$ cat src/rtl/cache_line_fill_ctrl_if.sv
// Memory-side request/response bus between the cache line fill controller and main memory.
interface cache_line_fill_ctrl_if #(
   parameter int ADDR_W = 16,
   parameter int DATA_W = 16
);
   logic              mem_en;
   logic              mem_wr;
   logic [ADDR_W-1:0] mem_addr;
   logic [DATA_W-1:0] mem_wdata;
   logic [DATA_W-1:0] mem_rdata;
   logic              mem_valid;

   modport master (output mem_en, mem_wr, mem_addr, mem_wdata, input mem_rdata, mem_valid);
   modport slave  (input mem_en, mem_wr, mem_addr, mem_wdata, output mem_rdata, mem_valid);
endinterface

$ cat src/rtl/cache_line_fill_ctrl.sv
// Cache miss controller: optional dirty-victim write-back, then a pipelined line fill and a final tag write.
module cache_line_fill_ctrl #(
   parameter int ADDR_W = 16,
   parameter int DATA_W = 16,
   parameter int WORDS  = 8
) (
   input  logic                     clk,
   input  logic                     rst,
   input  logic                     miss_i,
   input  logic [ADDR_W-1:0]        miss_addr_i,
   input  logic                     victim_dirty_i,
   input  logic [ADDR_W-1:0]        victim_addr_i,
   input  logic [DATA_W-1:0]        victim_rdata_i,
   output logic                     busy_o,
   output logic [$clog2(WORDS)-1:0] victim_word_o,
   output logic                     data_we_o,
   output logic [$clog2(WORDS)-1:0] data_word_o,
   output logic [DATA_W-1:0]        data_wdata_o,
   output logic                     tag_we_o,
   cache_line_fill_ctrl_if.master   mem
);
   localparam int OFF_W    = $clog2(DATA_W / 8);
   localparam int WSEL_W   = $clog2(WORDS);
   localparam int LINE_LSB = OFF_W + WSEL_W;
   localparam int BASE_W   = ADDR_W - LINE_LSB;

   typedef enum logic [1:0] {IDLE, WB, FILL, TAG} state_e;

   state_e              state_q, state_d;
   logic [BASE_W-1:0]   missBase_q, missBase_d;
   logic [BASE_W-1:0]   victimBase_q, victimBase_d;
   logic [WSEL_W-1:0]   wc_q, wc_d;
   logic [WSEL_W:0]     ic_q, ic_d;
   logic [WSEL_W:0]     rc_q, rc_d;
   logic                memEn_q, memEn_d;
   logic                memWr_q, memWr_d;
   logic [ADDR_W-1:0]   memAddr_q, memAddr_d;
   logic [WSEL_W-1:0]   victimWord_q, victimWord_d;
   logic                tagWe_q, tagWe_d;
   logic                unusedOffsetBits;

   assign unusedOffsetBits = ^{miss_addr_i[LINE_LSB-1:0], victim_addr_i[LINE_LSB-1:0]};

   function automatic logic [ADDR_W-1:0] lineAddr(input logic [BASE_W-1:0] base,
                                                  input logic [WSEL_W-1:0] word);
      lineAddr = ADDR_W'({base, word}) << OFF_W;
   endfunction

   always_comb begin
      state_d      = state_q;
      missBase_d   = missBase_q;
      victimBase_d = victimBase_q;
      wc_d         = wc_q;
      ic_d         = ic_q;
      rc_d         = rc_q;
      case (state_q)
         IDLE: begin
            if (miss_i) begin
               missBase_d   = miss_addr_i[ADDR_W-1:LINE_LSB];
               victimBase_d = victim_addr_i[ADDR_W-1:LINE_LSB];
               wc_d         = '0;
               ic_d         = '0;
               rc_d         = '0;
               state_d      = victim_dirty_i ? WB : FILL;
            end
         end
         WB: begin
            wc_d = wc_q + 1'b1;
            if (wc_q == WSEL_W'(WORDS - 1)) begin
               state_d = FILL;
               wc_d    = '0;
               ic_d    = '0;
               rc_d    = '0;
            end
         end
         FILL: begin
            // Issue and return sides advance independently; only the final return ends the fill.
            if (!ic_q[WSEL_W]) ic_d = ic_q + 1'b1;
            if (mem.mem_valid) begin
               rc_d = rc_q + 1'b1;
               if (rc_d[WSEL_W]) state_d = TAG;
            end
         end
         TAG:     state_d = IDLE;
         default: state_d = IDLE;
      endcase

      // Request outputs are computed from the next state so they come straight out of flops.
      memEn_d      = 1'b0;
      memWr_d      = 1'b0;
      memAddr_d    = '0;
      victimWord_d = '0;
      tagWe_d      = 1'b0;
      case (state_d)
         WB: begin
            memEn_d      = 1'b1;
            memWr_d      = 1'b1;
            memAddr_d    = lineAddr(victimBase_d, wc_d);
            victimWord_d = wc_d;
         end
         FILL: begin
            if (!ic_d[WSEL_W]) begin
               memEn_d   = 1'b1;
               memAddr_d = lineAddr(missBase_d, ic_d[WSEL_W-1:0]);
            end
         end
         TAG:     tagWe_d = 1'b1;
         default: ;
      endcase
   end

   always_ff @(posedge clk or posedge rst) begin
      if (rst) begin
         state_q      <= IDLE;
         missBase_q   <= '0;
         victimBase_q <= '0;
         wc_q         <= '0;
         ic_q         <= '0;
         rc_q         <= '0;
         memEn_q      <= 1'b0;
         memWr_q      <= 1'b0;
         memAddr_q    <= '0;
         victimWord_q <= '0;
         tagWe_q      <= 1'b0;
      end else begin
         state_q      <= state_d;
         missBase_q   <= missBase_d;
         victimBase_q <= victimBase_d;
         wc_q         <= wc_d;
         ic_q         <= ic_d;
         rc_q         <= rc_d;
         memEn_q      <= memEn_d;
         memWr_q      <= memWr_d;
         memAddr_q    <= memAddr_d;
         victimWord_q <= victimWord_d;
         tagWe_q      <= tagWe_d;
      end
   end

   assign busy_o        = (state_q != IDLE) || miss_i;
   assign victim_word_o = victimWord_q;
   assign tag_we_o      = tagWe_q;
   assign data_we_o     = (state_q == FILL) && mem.mem_valid;
   assign data_word_o   = data_we_o ? rc_q[WSEL_W-1:0] : '0;
   assign data_wdata_o  = data_we_o ? mem.mem_rdata : '0;

   assign mem.mem_en    = memEn_q;
   assign mem.mem_wr    = memWr_q;
   assign mem.mem_addr  = memAddr_q;
   assign mem.mem_wdata = memWr_q ? victim_rdata_i : '0;
endmodule
$ cat src/flat_wrapper.sv
// flat-port wrapper written by rule: the top's interface ports become plain ports
module cache_line_fill_ctrl_flat 
#(
   parameter int ADDR_W = 16,
   parameter int DATA_W = 16,
   parameter int WORDS  = 8
)
  (clk, rst, miss_i, miss_addr_i, victim_dirty_i, victim_addr_i, victim_rdata_i, busy_o, victim_word_o, data_we_o, data_word_o, data_wdata_o, tag_we_o, mem_mem_en, mem_mem_wr, mem_mem_addr, mem_mem_wdata, mem_mem_rdata, mem_mem_valid);
  cache_line_fill_ctrl_if #(.ADDR_W(ADDR_W), .DATA_W(DATA_W)) mem_i ();
  input  logic clk;
  input  logic rst;
  input  logic miss_i;
  input  logic [ADDR_W-1:0] miss_addr_i;
  input  logic victim_dirty_i;
  input  logic [ADDR_W-1:0] victim_addr_i;
  input  logic [DATA_W-1:0] victim_rdata_i;
  output logic busy_o;
  output logic [$clog2(WORDS)-1:0] victim_word_o;
  output logic data_we_o;
  output logic [$clog2(WORDS)-1:0] data_word_o;
  output logic [DATA_W-1:0] data_wdata_o;
  output logic tag_we_o;
  output wire logic [$bits(mem_i.mem_en)-1:0] mem_mem_en;
  output wire logic [$bits(mem_i.mem_wr)-1:0] mem_mem_wr;
  output wire logic [$bits(mem_i.mem_addr)-1:0] mem_mem_addr;
  output wire logic [$bits(mem_i.mem_wdata)-1:0] mem_mem_wdata;
  input wire logic [$bits(mem_i.mem_rdata)-1:0] mem_mem_rdata;
  input wire logic [$bits(mem_i.mem_valid)-1:0] mem_mem_valid;
  assign mem_mem_en = mem_i.mem_en;
  assign mem_mem_wr = mem_i.mem_wr;
  assign mem_mem_addr = mem_i.mem_addr;
  assign mem_mem_wdata = mem_i.mem_wdata;
  assign mem_i.mem_rdata = mem_mem_rdata;
  assign mem_i.mem_valid = mem_mem_valid;
  cache_line_fill_ctrl #(.ADDR_W(ADDR_W), .DATA_W(DATA_W), .WORDS(WORDS)) u_core (.clk(clk), .rst(rst), .miss_i(miss_i), .miss_addr_i(miss_addr_i), .victim_dirty_i(victim_dirty_i), .victim_addr_i(victim_addr_i), .victim_rdata_i(victim_rdata_i), .busy_o(busy_o), .victim_word_o(victim_word_o), .data_we_o(data_we_o), .data_word_o(data_word_o), .data_wdata_o(data_wdata_o), .tag_we_o(tag_we_o), .mem(mem_i));
endmodule
$ cat config.mk
export PLATFORM = asap7
export DESIGN_NAME = cache_line_fill_ctrl_flat
export DESIGN_NICKNAME = d
export VERILOG_FILES = /design/src/rtl/cache_line_fill_ctrl_if.sv /design/src/rtl/cache_line_fill_ctrl.sv /design/src/flat_wrapper.sv
export SDC_FILE = /design/constraint.sdc
export NUM_CORES = 1
export LEC_CHECK = 0
export BUFFER_PORTS_ARGS = -buffer_cell BUFx2_ASAP7_75t_R
export CORE_MARGIN = 0.5
export CORE_UTILIZATION = 50
export CORNER = WC
export CTS_CLUSTER_DIAMETER = 50
export DETAILED_ROUTE_END_ITERATION = 10
export PLACE_DENSITY = 0.91
export SYNTH_ARGS = -nofsm -noshare
export SYNTH_HDL_FRONTEND = slang
export SYNTH_SLANG_ARGS = --single-unit
$ cat constraint.sdc
# times in ps, capacitances in fF
create_clock -name clk -period 510 [get_ports clk]
set_input_delay 0 -clock clk [delete_from_list [all_inputs] [get_ports clk]]
set_output_delay 0 -clock clk [all_outputs]
set_load 5 [all_outputs]
; Yosys cells after proc, flatten, opt, wreduce, memory -nomap -nowiden
; Index checks and enable logic that the tools add are counted.
[op_classes]
add_sub_neg = 3
muxes = 31
reduce_logical = 6
eq_ne = 10
[op_table]
columns = operator, n
row1 = $mux W12, 4
row2 = $mux W16, 3
row3 = $pmux W16 S2, 1
row4 = $mux W4, 6
row5 = $pmux W4 S3, 2
row6 = $mux W3, 4
row7 = $mux W2, 5
row8 = $add A4 B1 Y4 const B, 2
row9 = $eq A2 B2 Y1 const B, 4
row10 = $pmux W2 S4, 1
row11 = $pmux W3 S2, 1
row12 = $eq A2 B1 Y1 const B, 2
row13 = $ne A2 B2 Y1 const B, 2
row14 = $reduce_and A4 Y1, 1
row15 = $add A3 B1 Y3 const B, 1
row16 = $eq A3 B3 Y1 const B, 1
row17 = $mux W1, 3
row18 = $reduce_bool A3 Y1, 1
row19 = $logic_not A2 Y1, 1
row20 = $ne A2 B1 Y1 const B, 1
row21 = $pmux W1 S2, 1
row22 = $reduce_bool A2 Y1, 1
row23 = $logic_and A1 B1 Y1, 1
row24 = $logic_or A1 B1 Y1, 1
[totals]
regBits = 59
out_inout_bits = 59
word_cells = 61

; Logic depth before layout (Yosys ltp)
; Gate-level depths: netlist (run 1).
[depth]
word_depth = 6
mapped_depth = 8
mapped_depth_nobuf = 6

; Worst setup path before layout (run 1)
; Ideal clock, no wire load.
[synth_path]
path_type = reg2reg
from = reg u_core.wc_q[1]
to = reg u_core.memAddr_q[5] (netlist: u_core.mem.mem_addr[5])
path_stages_with_launch = 7
setup_slack_ps = 91.3
path_buffers = 1
setup_time_ps = 34.4
arrival_time_ps = 384.3
cell_sequence = DFFASRHQNx1 > NOR2x2 > AND4x2 > OR3x1 > AND4x2 > BUFx6f > AO22x2
[synth_between]
elab_chain_cells = 5
word_cells_on_any_way = 9
[synth_lines]
columns = element, line_no
row1 = "start, declared", cache_line_fill_ctrl.sv:32  ; logic [WSEL_W-1:0] wc_q, wc_d;
row2 = "start signal, assigned", cache_line_fill_ctrl.sv:129  ; wc_q <= wc_d;
row3 = $eq A3 B3 Y1 (*), cache_line_fill_ctrl.sv:69  ; if (wc_q == WSEL_W'(WORDS - 1)) begin
row4 = $mux W2 / $mux W4 (equally long branches), cache_line_fill_ctrl.sv:69
row5 = $pmux W2 S4 / $pmux W4 S3 (equally long branches), cache_line_fill_ctrl.sv:56  ; case (state_q)
row6 = "$eq A2 B2 Y1, or another cell as far along", cache_line_fill_ctrl.sv:94  ; case (state_d)
row7 = $pmux W16 S2 (*), cache_line_fill_ctrl.sv:94
row8 = net u_core.memAddr_d[5], cache_line_fill_ctrl.sv:37  ; logic [ADDR_W-1:0] memAddr_q, memAddr_d;
row9 = "end signal, assigned", cache_line_fill_ctrl.sv:134  ; memAddr_q <= memAddr_d;
row10 = "end, declared", cache_line_fill_ctrl.sv:37
; The timed path passes the listed nets; every way through them passes the cells marked *.
; A chain may end at the register's enable or synchronous reset.

; Worst setup path after layout (run 1)
[layout_path]
from = reg u_core.state_q[0]
to = out data_word_o[0]
[layout_between]
elab_chain_cells = 3
[layout_lines]
columns = element, line_no
row1 = "start, declared", cache_line_fill_ctrl.sv:29  ; state_e state_q, state_d;
row2 = "start signal, assigned", cache_line_fill_ctrl.sv:126  ; state_q <= state_d;
row3 = $eq A2 B2 Y1, cache_line_fill_ctrl.sv:143  ; assign data_we_o = (state_q == FILL) && mem.mem_valid;
row4 = $logic_and A1 B1 Y1, cache_line_fill_ctrl.sv:143
row5 = $mux W3, cache_line_fill_ctrl.sv:144  ; assign data_word_o = data_we_o ? rc_q[WSEL_W-1:0] : '0;
row6 = "end, declared", flat_wrapper.sv:20  ; output logic [$clog2(WORDS)-1:0] data_word_o;
; No other way between the ends.

==> impl_metrics.csv, run 1 <==
group,metric,value,unit
outcome,status,"complete, no violations",
critical_path,reg2reg_slack,50,ps
critical_path,cp-end-kind,"output pin",
finish,final_cell_mix,"BUFx2 (216), DFFASRHQNx1 (58), TIEHIx1 (58), AND2x2 (35), AO21x1 (35)",
run,maxCapViolCount,0,
critical_path,endpoint,"data_word_o[0]",
power_and_ir_drop,p_comb_frac,0.562,
power_and_ir_drop,peakVddDrop,3110,uV
power_and_ir_drop,pwr-share-clk,0.112,
critical_path,start_kind,"flop",
synthesis,synth_cells,265,
finish,n_antenna_cell,0,
clocking,cts_tree,"done",
place,placed_area,52.3,sq um
drt,drc,0,
power_and_ir_drop,power_switching_share,0.415,
critical_path,worstReg2RegStart,"u_core.state_q[0]",
place,globalplace.congestion,0.519,
finish,multi_input_area,15.2,sq um
synthesis,yosysTopAreaCell,"DFFASRHQNx1",
synthesis,synth.avg_cell_area,0.152,sq um
timing,drv_slew,0,
drt,num_vias,3425,
min_path,hold_class,"in2reg",
floorplanning,ios,128,
finish,area_growth,48.4,%
floorplanning,start_util,0.506,
finish,layout-drive-gt1-share,0.541,
timing,max_freq,2070,MHz
synthesis,netlist_area,40.2,sq um
clocking,cts.sinks,58,
power_and_ir_drop,p_int,328,uW
synthesis,synth_top_area_share,0.547,
floorplanning,core_area,79.4,sq um
timing,post-route-min-period,482,ps
clocking,clk_pin_slew,51,ps
power_and_ir_drop,pwr-share-seq,0.326,
drt,first_pass_iters,4,
drt,routed_wl,907,um
timing,hold_viol,0,
grt,grt_pass1_vias,3323,
critical_path,reg2reg_depth,6,
critical_path,cp_num_cells,6,
clocking,worstSkewPairLatency,93,ps
timing,maxSlewHeadroom,0.186,
critical_path,critPathKind,"reg2out",
timing,setup_violations,0,
synthesis,yosysSeqAreaShare,0.547,
drt,wire_per_inst,1.52,um
place,preCtsSetupSlack,57.6,ps
clocking,h-tree-depth,3,
drt,initialDrtViolationCount,79,
clocking,cts_root_buffer,"BUFx2",
timing,final.setup.tns,0,ps
grt,grt_max_degree,59,
timing,rsz0062_at_grt,"false",
grt,grt_first_pass_wirelength,1460,um
critical_path,path_buf_inv,4,
finish,final_nets,593,
grt,gr-usage-all-layers,0.116,
drt,viasPerCell,5.76,
power_and_ir_drop,p_leak,627,nW
synthesis,ys_seq_elements,58,
critical_path,worstPathRequired,510,ps
timing,worst_slack,27.9,ps
timing,min_period_over_period,0.945,
finish,final_area,59.7,sq um
timing,fin_worst_skew,8.41,ps
synthesis,yosysWarnings,1,
power_and_ir_drop,power_per_cell_area,9430,nW/um^2
timing,worstMarginPinSlew,261,ps
critical_path,cp_slowest_stage_delay,112,ps
critical_path,crit_path_start,"u_core.state_q[0]",
grt,grt_overflow,0,
synthesis,synth_area_leaders,"DFFASRHQNx1 (55%), AND2x2 (7.6%), AO21x1 (7.6%)",
finish,fillCellCount,359,
floorplanning,die_w,9.97,um
place,dpl.hpwl,558,um
clocking,ctsResizeCount,0,
clocking,numCtsBuffers,9,
timing,whs,13.3,ps
floorplanning,rows,33,
finish,register_area,22.0,sq um
critical_path,critPathMaxFanout,19,
drt,ant_nets,0,
synthesis,yosysUniqueCellTypes,30,
power_and_ir_drop,power.switching,234,uW
critical_path,path_common_cell,"BUFx2",
critical_path,path_cells,"INVx4, OR3x1, INVx1, BUFx2, AND2x2, BUFx2",
finish,post-route-util,0.752,
place,io_buffer_count,118,
critical_path,rr_endpoint,"u_core.mem.mem_addr[7]",
finish,mostFrequentLayoutCell,"BUFx2",
critical_path,crit_slowest_cell,"DFFASRHQNx1",
clocking,cts_buffer_depth,2,
floorplanning,dieArea,99.3,sq um
critical_path,critPathTopFamily,"buffers and inverters",
floorplanning,die_h,9.97,um
critical_path,crit_arrival,482,ps
## kinds of logic (layout without fill, tap and decap cells)
kind of cell              count (synthesis)  after routing  synth area share
DFF                                      58             58             0.547
AOI/OAI and AO/OA                        62             62             0.164
and+or+nand+nor                          89             89             0.198
other                                     2             59           0.00218
xor gates and xnor gates                  4              4            0.0160
buffers and inverters                    50            257            0.0729
## synthesized netlist by cell type
cell type and count:
OR3x1 9, DFFASRHQNx1 58, BUFx3 4, AND3x1 4
BUFx2 8, BUFx4f 1, AOI21x1 2, OA21x2 4
AO22x1 2, INVx2 1, AO22x2 10, AND4x1 3
XNOR2x2 2, AO32x1 1, AND4x2 2, TIELOx1 1
INVx4 1, INVx1 33, TIEHIx1 1, XOR2x2 2
BUFx6f 2, NOR2x1 27, OR2x2 4, AND2x2 35
NOR2x2 1, OAI22x1 5, AO21x2 1, AO21x1 35
NAND2x1 4, OAI21x1 2
## cell type report
| cell class | count | area share |
|---|---|---|
| clock inverters | 4 | 0.00538 |
| tie cells | 59 | 0.0433 |
| flip-flops and latches | 58 | 0.369 |
| clock buffers | 12 | 0.0164 |
| well taps | 66 | 0.0323 |
| inverters | 35 | 0.0271 |
| multi-input cells | 155 | 0.255 |
| repair buffers | 206 | 0.252 |
## timing repair
action / in CTS / in global routing
hold buffers: 81 / 1
endpoints found under the hold margin: 106 / 1
endpoints found under the setup margin: 0 / 17
setup buffers: 0 / 1
## stage by stage
| stage | std cells | total power, mW |
|---|---|---|
| 6_report | 595 | 0.563 |
| 5_1_grt | 595 | 0.581 |
| 4_1_cts | 593 | 0.557 |
| 3_5_place_dp | 496 | 0.463 |
| 3_3_place_gp | 496 | 0.458 |
| 2_1_floorplan | 322 | 0.416 |
## power by group through the flow
stage | combinational (mW) | clock, mW | sequential (mW)
2_1_floorplan | 0.234 | 0 | 0.182
3_3_place_gp | 0.271 | 0 | 0.187
3_5_place_dp | 0.275 | 0 | 0.188
4_1_cts | 0.309 | 0.0632 | 0.185
5_1_grt | 0.328 | 0.0674 | 0.185
6_report | 0.316 | 0.0633 | 0.183
## flip-flops by register name, indices dropped and copies added, names as in the netlist
name and cells:
u_core.wc_q 3, u_core.missBase_q 12, u_core.victim_word_o 3, u_core.ic_q 4, u_core.mem.mem_addr 15, u_core.state_q 2, u_core.rc_q 4, u_core.tag_we_o 1
u_core.victimBase_q 12, u_core.mem.mem_wr 1, u_core.mem.mem_en 1
## how the worst min path moves through the flow
stage | startpoint | end | cells after the start
final | victim_addr_i[14] | u_core.victimBase_q[10] | 5
after global placement | miss_addr_i[12] | u_core.missBase_q[8] | 2
after CTS | miss_i | u_core.state_q[1] | 4
after global routing | victim_addr_i[6] | u_core.victimBase_q[2] | 5
after detailed placement | miss_addr_i[12] | u_core.missBase_q[8] | 2
after floorplan | miss_addr_i[4] | u_core.missBase_q[0] | 1
## per-layer routing
| layer | global-route usage | vias up | wire, um |
|---|---|---|---|
| M7 | 0 | - | 0 |
| M6 | 0 | 0 | 0 |
| M5 | 0.0457 | 0 | 54 |
| M4 | 0.0338 | 85 | 94 |
| M3 | 0.249 | 245 | 474 |
| M2 | 0.236 | 1786 | 283 |
| M1 | - | 1309 | - |
## worst min-delay path, delay by kind of cell
family,cells,cell delay (ps)
AO/OA/AOI/OAI,1,33
buffers and inverters,4,105
Note: power is estimated with default switching activity, not from simulation.
==> run 2: changes to the inputs <==
- CORE_ASPECT_RATIO: not set -> 1.75
==> impl_metrics.csv, run 2 (synthesis gave the netlist of run 1 again) <==
group,metric,value,unit
clocking,h-tree-depth,3,
min_path,hold_class,"in2reg",
place,dpl.hpwl,594,um
critical_path,critPathMaxFanout,19,
critical_path,cp-end-kind,"output pin",
timing,post-route-min-period,486,ps
grt,grt_pass1_vias,3447,
grt,grt_first_pass_wirelength,1470,um
timing,rsz0062_at_grt,"false",
timing,whs,4.86,ps
timing,min_period_over_period,0.953,
critical_path,crit_arrival,486,ps
place,io_buffer_count,118,
floorplanning,start_util,0.517,
finish,area_growth,51.3,%
drt,routed_wl,909,um
timing,worstMarginPinSlew,203,ps
floorplanning,die_h,12.9,um
drt,num_vias,3448,
finish,largest_reg_flops,15,
drt,initialDrtViolationCount,63,
critical_path,start_kind,"flop",
timing,fin_worst_skew,5.01,ps
clocking,worstSkewPairLatency,88,ps
timing,max_freq,2060,MHz
finish,n_antenna_cell,0,
timing,worst_slack,23.8,ps
outcome,status,"complete, no violations",
drt,first_pass_iters,3,
timing,setup_violations,0,
finish,layout-drive-gt1-share,0.540,
drt,drc,0,
power_and_ir_drop,p_total,587,uW
critical_path,critPathKind,"reg2out",
floorplanning,rows,43,
finish,final_area,60.8,sq um
clocking,cts_root_buffer,"BUFx4",
timing,final.setup.tns,0,ps
clocking,clk_pin_slew,29,ps
drt,wire_per_inst,1.48,um
floorplanning,core_area,77.7,sq um
clocking,cts_buffer_depth,2,
run,maxCapViolCount,0,
power_and_ir_drop,p_leak,641,nW
floorplanning,dieArea,100,sq um
drt,viasPerCell,5.62,
grt,grt_max_degree,49,
timing,drv_slew,0,
finish,mostFrequentLayoutCell,"BUFx2",
critical_path,worstPathRequired,510,ps
place,preCtsSetupSlack,55.3,ps
timing,hold_viol,0,
timing,maxSlewHeadroom,0.364,
clocking,numCtsBuffers,9,
finish,final_cell_mix,"BUFx2 (206), DFFASRHQNx1 (58), TIEHIx1 (58), AND2x2 (35), AO21x1 (35)",
floorplanning,ios,128,
grt,grt_overflow,0,
floorplanning,die_w,7.78,um
clocking,cts.sinks,58,
place,placed_area,53.0,sq um
finish,final_nets,592,
clocking,cts_tree,"done",
power_and_ir_drop,power_per_cell_area,9650,nW/um^2
power_and_ir_drop,peakVddDrop,2860,uV
drt,ant_nets,0,
grt,gr-usage-all-layers,0.117,
place,globalplace.congestion,0.528,
==> run 2: cell types whose count changed in the layout (fill, tap and decap cells not counted) <==
cell    previous run  this run
BUFx2            216       206
BUFx4              0         9
BUFx10             0         3
INVx3              3         1
INVx4              3         1
BUFx3              0         1
==> run 2: path summary, 6_finish.rpt <==
path,startpoint,slack (ps),end,depth (start not counted)
max in group asynchronous,rst,344,u_core.tag_we_o,5
setup / recovery,u_core.state_q[0],24,data_word_o[0],6
hold reg to reg,u_core.rc_q[3],86,u_core.rc_q[3],1
setup reg to reg,u_core.wc_q[1],54,u_core.mem.mem_addr[15],5
min in group asynchronous,rst,9,u_core.missBase_q[4],4
hold / removal,mem_mem_valid,5,u_core.rc_q[1],5
==> run 2: per-stage QoR <==
stage,std cells,util
2_1_floorplan,322,-
3_3_place_gp,517,0.681
3_5_place_dp,517,0.681
5_1_grt,614,0.782
4_1_cts,609,0.777
6_report,614,0.782
==> run 2: cell type report <==
class | instances | area, sq um
flip-flops and latches | 58 | 22.0
inverters | 35 | 1.62
multi-input cells | 155 | 15.2
clock buffers | 16 | 1.92
well taps | 86 | 2.51
fillers | 345 | 16.9
tie cells | 59 | 2.58
repair buffers | 205 | 15.0
==> run 2: critical path, stage by stage (launching register included) <==
cell and delay [ps]:
DFFASRHQNx1 115, INVx4 30, OR3x1 65, INVx1 30, BUFx2 65, AND2x2 48
BUFx2 42
==> run 2: timing repair <==
item                                   CTS  global route
endpoints found under the hold margin   90             3
setup endpoints to repair                0            17
resized for setup                        0             0
hold buffers                            76             3
setup buffers                            0             2
==> run 2: power by group <==
part | total (mW) | switching [mW] | internal [mW] | leakage, nW
sequential | 0.185 | 0.0251 | 0.159 | 126
combinational | 0.313 | 0.170 | 0.142 | 481
clock | 0.0890 | 0.0356 | 0.0534 | 33.7
total | 0.587 | 0.231 | 0.355 | 641
==> run 2: per-layer routing <==
| layer | routed length (um) | vias up | track usage |
|---|---|---|---|
| M7 | 0 | - | 0 |
| M6 | 0 | 0 | 0 |
| M5 | 51 | 2 | 0.0467 |
| M4 | 98 | 84 | 0.0382 |
| M3 | 495 | 281 | 0.264 |
| M2 | 264 | 1774 | 0.222 |
| M1 | - | 1307 | - |
==> run 3: changes to the inputs <==
- BUFFER_PORTS_ARGS: -buffer_cell BUFx2_ASAP7_75t_R -> -buffer_cell BUFx4_ASAP7_75t_R
- RECOVER_POWER: not set -> 50
==> impl_metrics.csv, run 3 (synthesis gave the netlist of run 1 again) <==
group,metric,value,unit
outcome,status,"complete, but fails checks",
outcome,violations,"max-capacitance violations, max-slew violations",
clocking,worstSkewPairLatency,88,ps
finish,area_growth,55.0,%
critical_path,critPathTopFamily,"buffers and inverters",
timing,rsz0062_at_grt,"false",
grt,grt_overflow,0,
floorplanning,start_util,0.517,
critical_path,rr_endpoint,"u_core.mem.mem_addr[8]",
finish,layout-drive-gt1-share,0.509,
power_and_ir_drop,power_per_cell_area,9420,nW/um^2
min_path,holdPathStages,4,
drt,first_pass_iters,3,
critical_path,cp_slowest_stage_delay,106,ps
critical_path,start_kind,"flop",
timing,whs,10.3,ps
power_and_ir_drop,pwr-share-clk,0.155,
timing,worstMarginPinSlew,730,ps
finish,n_antenna_cell,0,
timing,post-route-min-period,482,ps
finish,final_cell_mix,"BUFx4 (127), BUFx2 (61), DFFASRHQNx1 (58), TIEHIx1 (58)",
clocking,cts_root_buffer,"BUFx4",
power_and_ir_drop,pwr-share-seq,0.314,
floorplanning,rows,43,
clocking,cts_buffer_depth,2,
min_path,worstHoldStart,"miss_addr_i[13]",
place,preCtsSetupSlack,51.8,ps
clocking,clk_pin_slew,30,ps
timing,drv_slew,59,
grt,grt_max_degree,59,
grt,grt_pass1_vias,3377,
place,io_buffer_count,118,
drt,ant_nets,0,
drt,viasPerCell,5.75,
timing,hold_viol,0,
grt,grt_first_pass_wirelength,1500,um
clocking,numCtsBuffers,9,
critical_path,reg2reg_slack,35,ps
clocking,cts_tree,"done",
finish,largest_reg_flops,15,
floorplanning,die_w,7.78,um
critical_path,crit_arrival,482,ps
drt,wire_per_inst,1.60,um
critical_path,crit_slowest_cell,"DFFASRHQNx1",
critical_path,critPathMaxFanout,19,
place,dpl.hpwl,612,um
min_path,hold_class,"in2reg",
power_and_ir_drop,peakVddDrop,3100,uV
clocking,ctsResizeCount,0,
power_and_ir_drop,p_leak,741,nW
critical_path,path_cells,"INVx4, OR3x1, INVx1, BUFx2, AND2x2, BUFx4",
clocking,cts.sinks,58,
finish,final_nets,567,
finish,post-route-util,0.802,
floorplanning,dieArea,100,sq um
place,post-place-cells,517,
floorplanning,die_h,12.9,um
power_and_ir_drop,power_switching_share,0.385,
timing,final.setup.tns,0,ps
drt,initialDrtViolationCount,54,
run,maxCapViolCount,1,
place,globalplace.congestion,0.524,
drt,routed_wl,937,um
finish,finalNonFillerCells,587,
floorplanning,ios,128,
critical_path,worstReg2RegStart,"u_core.state_q[1]",
finish,mostFrequentLayoutCell,"BUFx4",
critical_path,reg2reg_depth,6,
timing,fin_worst_skew,5.17,ps
critical_path,worstPathRequired,510,ps
floorplanning,core_area,77.7,sq um
timing,min_period_over_period,0.944,
critical_path,path_buf_inv,4,
power_and_ir_drop,power.switching,226,uW
timing,maxSlewHeadroom,-1.28,
timing,max_freq,2080,MHz
grt,gr-usage-all-layers,0.122,
timing,setup_violations,0,
critical_path,cp-end-kind,"output pin",
drt,drc,0,
min_path,hold_path_end,"u_core.missBase_q[9]",
critical_path,critPathKind,"reg2out",
timing,worst_slack,28.4,ps
power_and_ir_drop,p_comb_frac,0.531,
power_and_ir_drop,p_int,360,uW
clocking,h-tree-depth,3,
drt,num_vias,3377,
## run 3: changes by cell type in the layout (fill, tap and decap cells not counted)
cell	delta
AND4x1	+1
AND4x2	-1
BUFx10	+1
BUFx2	-145
BUFx4	+118
BUFx5	-1
INVx1	+2
INVx2	-1
INVx3	-1
## run 3: routing by layer
metal | wire length, um | vias to the layer above | track usage
M7 | 0 | - | 0
M6 | 0 | 0 | 0
M5 | 48 | 2 | 0.0459
M4 | 97 | 82 | 0.0356
M3 | 550 | 284 | 0.286
M2 | 241 | 1754 | 0.219
M1 | - | 1255 | -
## run 3: worst reg2reg max path, delay by kind of cell, from the launching register on
kind	cells	stage delay, ps
AND/OR/NAND/NOR	2	134
AO/OA/AOI/OAI	2	111
buffers and inverters	2	104
flip-flops	1	96
## run 3: power by group through the flow
| stage | Sequential [mW] | Clock [mW] | Combinational, mW |
|---|---|---|---|
| final | 0.184 | 0.0911 | 0.312 |
| after global routing | 0.186 | 0.0957 | 0.322 |
| after CTS | 0.186 | 0.0916 | 0.306 |
| after detailed placement | 0.189 | 0 | 0.296 |
| after global placement | 0.188 | 0 | 0.292 |
| after floorplan | 0.182 | 0 | 0.234 |
## run 3: final cells by class
type                    count  area, sq um
clock buffers              14         1.91
fillers                   330         15.4
inverters                  35         1.57
multi-input cells         155         15.2
flip-flops and latches     58         22.0
well taps                  86         2.51
tie cells                  59         2.58
repair buffers            180         16.6
## run 3: timing repair
| item | 4_1_cts | 5_1_grt |
|---|---|---|
| endpoints found under the setup margin | 2 | 17 |
| hold buffers | 54 | 0 |
| endpoints found under the hold margin | 101 | 0 |
| setup buffers | 1 | 1 |
## run 3: how the worst max path moves through the flow
stage	from	end	slack [ps]	cells past startpoint
after floorplan	u_core.wc_q[1]	u_core.mem.mem_addr[5]	91	6
after global routing	u_core.state_q[0]	data_word_o[0]	10	6
after detailed placement	u_core.state_q[0]	u_core.mem.mem_addr[15]	52	6
final	u_core.state_q[0]	data_word_o[0]	28	6
after CTS	u_core.state_q[1]	data_word_o[0]	8	5
after global placement	u_core.state_q[0]	u_core.mem.mem_addr[15]	60	6
## run 3: through the flow
step / area [sq um] / power, mW
after CTS: 62.3 / 0.583
after detailed placement: 56.4 / 0.485
after global routing: 62.3 / 0.604
final: 62.3 / 0.587
after global placement: 56.4 / 0.479
after floorplan: 42.7 / 0.416
